===== config.mk =====
export PLATFORM = ihp-sg13g2
export DESIGN_NAME = piso_seq_ctrl
export DESIGN_NICKNAME = d
export VERILOG_FILES = /design/src/rtl/piso_seq_pkg.sv /design/src/rtl/piso_seq_xfer_bit_counter.sv /design/src/rtl/piso_seq_ctrl.sv
export SDC_FILE = /design/constraint.sdc
export NUM_CORES = 1
export LEC_CHECK = 0
export ABC_AREA = 1
export BUFFER_PORTS_ARGS = -buffer_cell sg13g2_buf_2
export CORE_MARGIN = 30
export CORE_UTILIZATION = 26
export CTS_CLUSTER_SIZE = 7
export DETAILED_ROUTE_END_ITERATION = 10
export GPL_TIMING_DRIVEN = 1
export HOLD_SLACK_MARGIN = 0.03
export PLACE_DENSITY_LB_ADDON = 0.25
export SYNTH_ARGS = -nofsm -noshare
export SYNTH_HDL_FRONTEND = slang
export SYNTH_HIERARCHICAL = 1
export SYNTH_SLANG_ARGS = --single-unit

===== constraint.sdc =====
create_clock -name clk -period 1.7 [get_ports clk]
set_input_delay 0.34 -clock clk [delete_from_list [all_inputs] [get_ports clk]]
set_output_delay 0.34 -clock clk [all_outputs]
set_load 0.01 [all_outputs]

===== src/rtl/piso_seq_pkg.sv =====
// Shared constants for the PISO sequencer: state encoding, PISO control pairs, default width.
// Latency: n/a (constants only).
// Backpressure: n/a.
// Ports: none. This package is imported by piso_seq_ctrl and xfer_bit_counter.
package piso_seq_pkg;

    localparam int PISO_WIDTH_DEFAULT = 4;

    // FSM state encoding (2-bit, legacy-compatible constants)
    localparam logic [1:0] ST_IDLE  = 2'd0;
    localparam logic [1:0] ST_LOAD  = 2'd1;
    localparam logic [1:0] ST_SHIFT = 2'd2;
    localparam logic [1:0] ST_DONE  = 2'd3;

    // PISO control pair. latch_c is only meaningful while shift_c=1.
    typedef struct packed {
        logic shift_c;
        logic latch_c;
    } ctrl_t;

    localparam ctrl_t CTRL_HOLD  = 2'b00;
    localparam ctrl_t CTRL_LOAD  = 2'b10;
    localparam ctrl_t CTRL_SHIFT = 2'b11;

    // Counter width: wide enough to hold WIDTH without wrapping inside a transfer.
    function automatic int cnt_width(input int w);
        return $clog2(w) + 1;
    endfunction

endpackage


===== src/rtl/piso_seq_xfer_bit_counter.sv =====
// Shift-cycle counter with synchronous clear/increment and terminal-count flag.
// Latency: count updates one edge after clr/inc; tc is combinational from the count.
// Backpressure: none; clr wins over inc.
// Ports: clk, rst (sync, active-high), clr, inc in; tc out (count == WIDTH-1).
import piso_seq_pkg::*;

module xfer_bit_counter #(
    parameter int WIDTH = PISO_WIDTH_DEFAULT
) (
    input  logic clk,
    input  logic rst,
    input  logic clr,
    input  logic inc,
    output logic tc
);

    localparam int CW = cnt_width(WIDTH);

    logic [CW-1:0] count;

    always_ff @(posedge clk) begin
        if (rst || clr) begin
            count <= '0;
        end else if (inc) begin
            count <= count + CW'(1);
        end
    end

    assign tc = (count == CW'(WIDTH - 1));

endmodule


===== src/rtl/piso_seq_ctrl.sv =====
// Sequencer that drives an external PISO: load a held word, shift WIDTH bits, capture them LSB-first.
// Latency: start at edge E0 -> done pulse in the cycle after edge E(WIDTH+1); start-to-start >= WIDTH+3.
// Backpressure: start is only sampled in IDLE; requests while busy/done are dropped, never queued.
// Ports: clk, rst (sync, active-high), start, data_in[WIDTH], c in;
//        pdata[WIDTH], latch_c, shift_c, busy, done, result[WIDTH], parity out.
// Build option: define PISO_SEQ_PARITY_EN to generate the result parity register (else parity=0).
import piso_seq_pkg::*;

module piso_seq_ctrl #(
    parameter int WIDTH = PISO_WIDTH_DEFAULT
) (
    input  logic             clk,
    input  logic             rst,
    input  logic             start,
    input  logic [WIDTH-1:0] data_in,
    input  logic             c,
    output logic [WIDTH-1:0] pdata,
    output logic             latch_c,
    output logic             shift_c,
    output logic             busy,
    output logic             done,
    output logic [WIDTH-1:0] result,
    output logic             parity
);

    logic [1:0]       state;
    logic [1:0]       state_nxt;
    logic             accept;
    logic             last_shift;
    logic [WIDTH:0]   result_ext;
    logic [WIDTH-1:0] result_nxt;
    ctrl_t            ctrl;

    // ---------------------------------------------------------------- FSM
    always_comb begin
        state_nxt = state;
        case (state)
            ST_IDLE:  if (start) state_nxt = ST_LOAD;
            ST_LOAD:  state_nxt = ST_SHIFT;
            ST_SHIFT: if (last_shift) state_nxt = ST_DONE;
            ST_DONE:  state_nxt = ST_IDLE;
            default:  state_nxt = ST_IDLE;
        endcase
    end

    always_ff @(posedge clk) begin
        if (rst) begin
            state <= ST_IDLE;
        end else begin
            state <= state_nxt;
        end
    end

    assign accept = (state == ST_IDLE) && start;

    // ------------------------------------------------------ shift counter
    xfer_bit_counter #(
        .WIDTH (WIDTH)
    ) u_bit_counter (
        .clk (clk),
        .rst (rst),
        .clr (state == ST_LOAD),
        .inc (state == ST_SHIFT),
        .tc  (last_shift)
    );

    // ----------------------------------------------------------- datapath
    // Word is captured only on the accepting edge so later data_in changes
    // cannot disturb a transfer in flight.
    always_ff @(posedge clk) begin
        if (rst) begin
            pdata <= '0;
        end else if (accept) begin
            pdata <= data_in;
        end
    end

    // Serial bit enters at the MSB and walks down; after WIDTH shifts the
    // first bit out of the PISO (its LSB) sits in result[0]. Built as a
    // right-shift of {c, result} so WIDTH=1 needs no special case.
    assign result_ext = {c, result};
    assign result_nxt = result_ext[WIDTH:1];

    always_ff @(posedge clk) begin
        if (rst) begin
            result <= '0;
        end else if (state == ST_SHIFT) begin
            result <= result_nxt;
        end
    end

`ifdef PISO_SEQ_PARITY_EN
    // Updated together with the final shift, then held like result.
    always_ff @(posedge clk) begin
        if (rst) begin
            parity <= 1'b0;
        end else if ((state == ST_SHIFT) && last_shift) begin
            parity <= ^result_nxt;
        end
    end
`else
    assign parity = 1'b0;
`endif

    // ----------------------------------------------------- control decode
    always_comb begin
        ctrl = CTRL_HOLD;
        case (state)
            ST_LOAD:  ctrl = CTRL_LOAD;
            ST_SHIFT: ctrl = CTRL_SHIFT;
            default:  ctrl = CTRL_HOLD;
        endcase
    end

    assign shift_c = ctrl.shift_c;
    assign latch_c = ctrl.latch_c;
    assign busy    = (state == ST_LOAD) || (state == ST_SHIFT);
    assign done    = (state == ST_DONE);

endmodule


==> results of run 1 <==
[cells by family after synthesis]
family	Yosys count	synth area share
simple gates	45	0.337
flops	13	0.533
compound gates	7	0.0532
buf+inv	12	0.0578
other cells	3	0.0182
[layout by cell type (no fill, tap or decap)]
cell / instances
buf_2: 22
nand2_1: 19
dfrbpq_1: 13
tiehi: 13
inv_1: 11
a21oi_1: 6
nand2b_1: 5
nand3_1: 5
nor2b_2: 5
nor2_2: 3
nand2_2: 2
nor2_1: 2
nor2b_1: 2
nor4_1: 1
tielo: 1
and3_1: 1
o21ai_1: 1
[per-layer routing]
| layer | GRT usage | vias up |
|---|---|---|
| Metal5 | 0 | - |
| Metal4 | 0 | 0 |
| Metal3 | 0.0435 | 4 |
| Metal2 | 0.0366 | 225 |
| Metal1 | - | 307 |
[area by class of cell]
cell class | instances | area [sq um] | share of cell area
clock buffer | 3 | 27.2 | 0.0186
clock inverter | 1 | 5.44 | 0.00372
inverter | 10 | 54.4 | 0.0372
multi-input combinational | 52 | 466 | 0.318
sequential | 13 | 637 | 0.435
tie | 14 | 102 | 0.0694
timing repair buffer | 19 | 172 | 0.118
[worst max path at each step]
stage                         from  endpoint  slack [ps]  depth (start not counted)
after floorplan           state[0]   shift_c         800                          3
after global placement    state[0]   shift_c         790                          3
after detailed placement  state[1]   latch_c         750                          3
after CTS                 state[1]   latch_c         520                          3
after global routing      state[1]   latch_c         450                          3
final                     state[1]   latch_c         550                          3
[sequential cells by signal, summed over array words and instances, names as in the netlist]
register / count
pdata: 4
result: 4
state: 2
u_bit_counter/count: 3
[worst max-delay path: cells and delay by family (launching register included)]
kind / cells / cell delay [ps]
flops: 1 / 240
simple gates: 1 / 160
buf+inv: 2 / 220
[power groups by stage]
stage	Combinational, mW	Clock, mW	Sequential, mW
after floorplan	0.0511	0	0.450
after global placement	0.0833	0	0.448
after detailed placement	0.0842	0	0.449
after CTS	0.0846	0.113	0.438
after global routing	0.0934	0.121	0.439
final	0.0823	0.105	0.439
[metrics by stage]
| stage | instances | util |
|---|---|---|
| finish | 112 | 0.339 |
| global route | 112 | 0.339 |
| CTS | 112 | 0.339 |
| detailed placement | 108 | 0.332 |
| global placement | 108 | 0.332 |
| floorplan | 91 | - |
==> results.yml, run 1 <==
outcome:
  status: "complete, no violations"
clocking:
  cts_buffers: 3
  cts_setup_buffers: 0
  numClockSinks: 13
  hold_buffers: 0
  clk_pin_slew_ps: 80
  cts_tree: "done"
  root_buffer: "buf_2"
  cts-resized-gates: 0
  clk_latency_ps: 180
  clk_path_buf_depth: 2
  htree_levels: 1
route:
  avgViaCountPerCell: 4.79
  route.metal3.wl_mm: 1.34
  route.metal4.wl_microns: 6
  wl_per_cell_microns: 20.6
  first_iter_violations: 22
  dr.pass1.iters: 4
  vias: 536
  metal2Wirelength_microns: 963
  drt_wl_total_mm: 2.31
  antenna_left: 0
  drc: 0
  top_layer: "Metal4"
timing:
  relSlewSlack: 0.930
  setup_viol: 0
  rsz0062_at_grt: "false"
  fin_skew_ps: 0.540
  fmax_ghz: 0.870
  drv_fanout: 0
  setup_tns_ps: 0
  fin_crit_ps: 1150
  worst_pin_slew_ps: 175
  whs_ps: 316
  fin_crit_sh: 0.676
  hold_viol: 0
  fin_ws_ps: 551
  drv_slew: 0
power_and_ir_drop:
  leakage_nw: 180
  combinationalPowerShare: 0.131
  ir_drop_mv: 1.83
  internal-power_uw: 508
  switching_share: 0.189
  power.switching_uw: 118
  clkPwrFrac: 0.167
  finalPower_uw: 626
  seqPwrFrac: 0.701
  power_density_nw_per_um2: 428
placement:
  dpl.hpwl_mm: 1.92
  dpl_cell_area_sq_um: 1430
  io_buffers: 19
  gp_congestion: 0.504
  pre_cts_ws_ps: 753
synthesis:
  ys_seq_area_frac: 0.533
  synth_top_cell_by_area: "dfrbpq_1"
  ys_top_cells_by_count: "nand2_1, dfrbpq_1, inv_1"
  ys_ff_latch: 13
  synth_top_area_frac: 0.533
  postSynthCellCount: 80
  synth-warning-count: 4
  avgSynthCellArea_sq_um: 14.9
  yosys-top-cells-area: "dfrbpq_1, nand2_1, nor2b_2, inv_1, a21oi_1"
  synth_area_sq_um: 1190
  synthDistinctLibCells: 17
  synth_ff_type: "dfrbpq_1"
  synthMostInstantiatedCell: "nand2_1"
worst_hold_path:
  min_to: "result[0]"
  min_from: "result[0]"
  worst_hold_path_type: "reg2reg"
  hold_path_depth: 2
critical_path:
  arrival_ps: 810
  worstPathRequired_ps: 1360
  worstReg2RegEnd: "u_bit_counter/count[2]"
  crit_type: "reg2out"
  path_max_fanout: 8
  max_stage_delay_ps: 240
  r2r-start: "state[1]"
  cpMaxStageDelayCell: "dfrbpq_1"
  startpoint_type: "flip-flop"
  cp_cell_sequence: "inv_1, nor2_2, buf_2"
  r2r_cells: 5
  end_kind: "output port"
  reg2reg_slack_ps: 810
global_route:
  grt_antenna_before_repair: 0
  grt.total_usage: 0.0203
  grt-ovfl-total: 0
  grt_pass1_vias: 566
  grt_max_degree: 9
  grt_pass1_wl_mm: 3.53
die:
  die_h_microns: 128
  placementRows: 17
  die-width_microns: 128
  dieArea_sq_um: 16300
  taps: 0
  fp.coreArea_sq_um: 4320
  initial_core_util: 0.276
  pin_count: 21
layout:
  n_antenna_cell: 0
  final_area_sq_um: 1460
  layout.nets: 121
  syn2layout_area_growth_pct: 22.6
  fill_cells: 307
  drive_above_1_share: 0.286
run:
  drv_cap: 0
(Power assumes the default switching activity.)
==> run 2: changes to the inputs <==
- clock period: 1.7 -> 1.11 ns (I/O delays scaled with it)
==> run 2 against run 1 <==
  * Clock power rose by 47%
  * Critical endpoint unchanged
  * Worst setup slack got worse by 450 ps
  * Largest cell class unchanged
  * Via count shrank 3.0%
  * Cell count is 0.89% higher
  * Worst hold slack worse by 93 ps
  * Register-to-register slack got worse by 560 ps
  * Die area did not move
  * Combinational power rose by 53%
==> results.yml, run 2 (synthesis gave the netlist of run 1 again) <==
route:
  first_iter_violations: 13
  metal2Wirelength_microns: 912
  drt_wl_total_mm: 2.24
  drc: 0
  route.metal4.wl_microns: 0
  antenna_left: 0
  route.metal3.wl_mm: 1.33
  wl_per_cell_microns: 19.8
  vias: 520
  avgViaCountPerCell: 4.60
  dr.pass1.iters: 3
critical_path:
  end_kind: "output port"
  r2r_cells: 5
  path_max_fanout: 8
  crit_type: "reg2out"
  reg2reg_slack_ps: 250
  startpoint_type: "flip-flop"
  worstPathRequired_ps: 890
  arrival_ps: 780
die:
  pin_count: 21
  fp.coreArea_sq_um: 4320
  die-width_microns: 128
  placementRows: 17
  die_h_microns: 128
  dieArea_sq_um: 16300
  initial_core_util: 0.276
  taps: 0
timing:
  fin_ws_ps: 104
  fin_skew_ps: 1.72
  relSlewSlack: 0.936
  drv_fanout: 0
  setup_viol: 0
  fin_crit_sh: 0.906
  drv_slew: 0
  rsz0062_at_grt: "false"
  setup_tns_ps: 0
  whs_ps: 222
  hold_viol: 0
  fmax_ghz: 0.994
  worst_pin_slew_ps: 160
  fin_crit_ps: 1010
power_and_ir_drop:
  combinationalPowerShare: 0.132
  finalPower_uw: 954
  internal-power_uw: 779
  leakage_nw: 181
  seqPwrFrac: 0.706
  ir_drop_mv: 6.26
  switching_share: 0.184
  power.switching_uw: 175
  power_density_nw_per_um2: 649
  clkPwrFrac: 0.162
layout:
  n_antenna_cell: 0
  seqCellArea_sq_um: 637
  fin_cells: 113
  fill_cells: 293
  syn2layout_area_growth_pct: 23.3
  layout_commonest_cell: "buf_2"
  multiInputGateArea_sq_um: 466
  layout.nets: 122
  mostFrequentLayoutCells: "buf_2, nand2_1, dfrbpq_1, tiehi, inv_1"
  final_area_sq_um: 1470
  final_util: 0.341
  drive_above_1_share: 0.283
  top_regs: "pdata (4), result (4), u_bit_counter/count (3)"
placement:
  io_buffers: 19
  gp_congestion: 0.504
  dpl_cell_area_sq_um: 1440
  pre_cts_ws_ps: 261
  place_inst: 109
  dpl.hpwl_mm: 1.90
clocking:
  clk_pin_slew_ps: 80
  root_buffer: "buf_2"
  cts_setup_buffers: 0
  hold_buffers: 0
  clk_path_buf_depth: 2
  cts_buffers: 3
  cts_tree: "done"
  numClockSinks: 13
  htree_levels: 1
  cts-resized-gates: 0
  clk_latency_ps: 170
worst_hold_path:
  hold_path_depth: 3
  worst_hold_path_type: "in2reg"
global_route:
  grt_pass1_wl_mm: 3.41
  grt_max_degree: 9
  grt-ovfl-total: 0
  grt_antenna_before_repair: 0
  grt_pass1_vias: 590
  grt.total_usage: 0.0193
run:
  drv_cap: 0
outcome:
  status: "complete, no violations"
==> run 2: critical path, cell delays in order (launching register included) <==
cell,delay (ps)
dfrbpq_1,250
inv_1,80
nor2_2,150
buf_2,130
==> run 2: layout make-up <==
| cell class | instances | area share |
|---|---|---|
| Sequential cell | 13 | 0.433 |
| Multi-Input combinational cell | 52 | 0.317 |
| Timing Repair Buffer | 20 | 0.122 |
| Tie cell | 14 | 0.0691 |
| Inverter | 10 | 0.0370 |
| Clock buffer | 3 | 0.0185 |
| Clock inverter | 1 | 0.00370 |
==> run 2: worst paths after layout <==
check                               start                      to
worst max-delay path             state[1]                 latch_c
worst min-delay path                    c               result[3]
worst max register to register   state[1]  u_bit_counter/count[2]
worst min register to register  result[0]               result[0]
==> run 2: power by group through the flow <==
stage          logic [mW]  clock network (mW)  registers (mW)
2_1_floorplan      0.0783                   0           0.689
3_3_place_gp        0.129                   0           0.687
3_5_place_dp        0.129                   0           0.688
4_1_cts             0.129               0.169           0.672
5_1_grt             0.141               0.180           0.673
6_report            0.126               0.154           0.674
==> run 2: per-layer routing <==
layer   track usage  vias to the layer above  share of wire
Metal2       0.0335                      215           0.41
Metal4            0                        0              0
Metal1            -                      305              -
Metal5            0                        -              0
Metal3       0.0424                        0           0.59
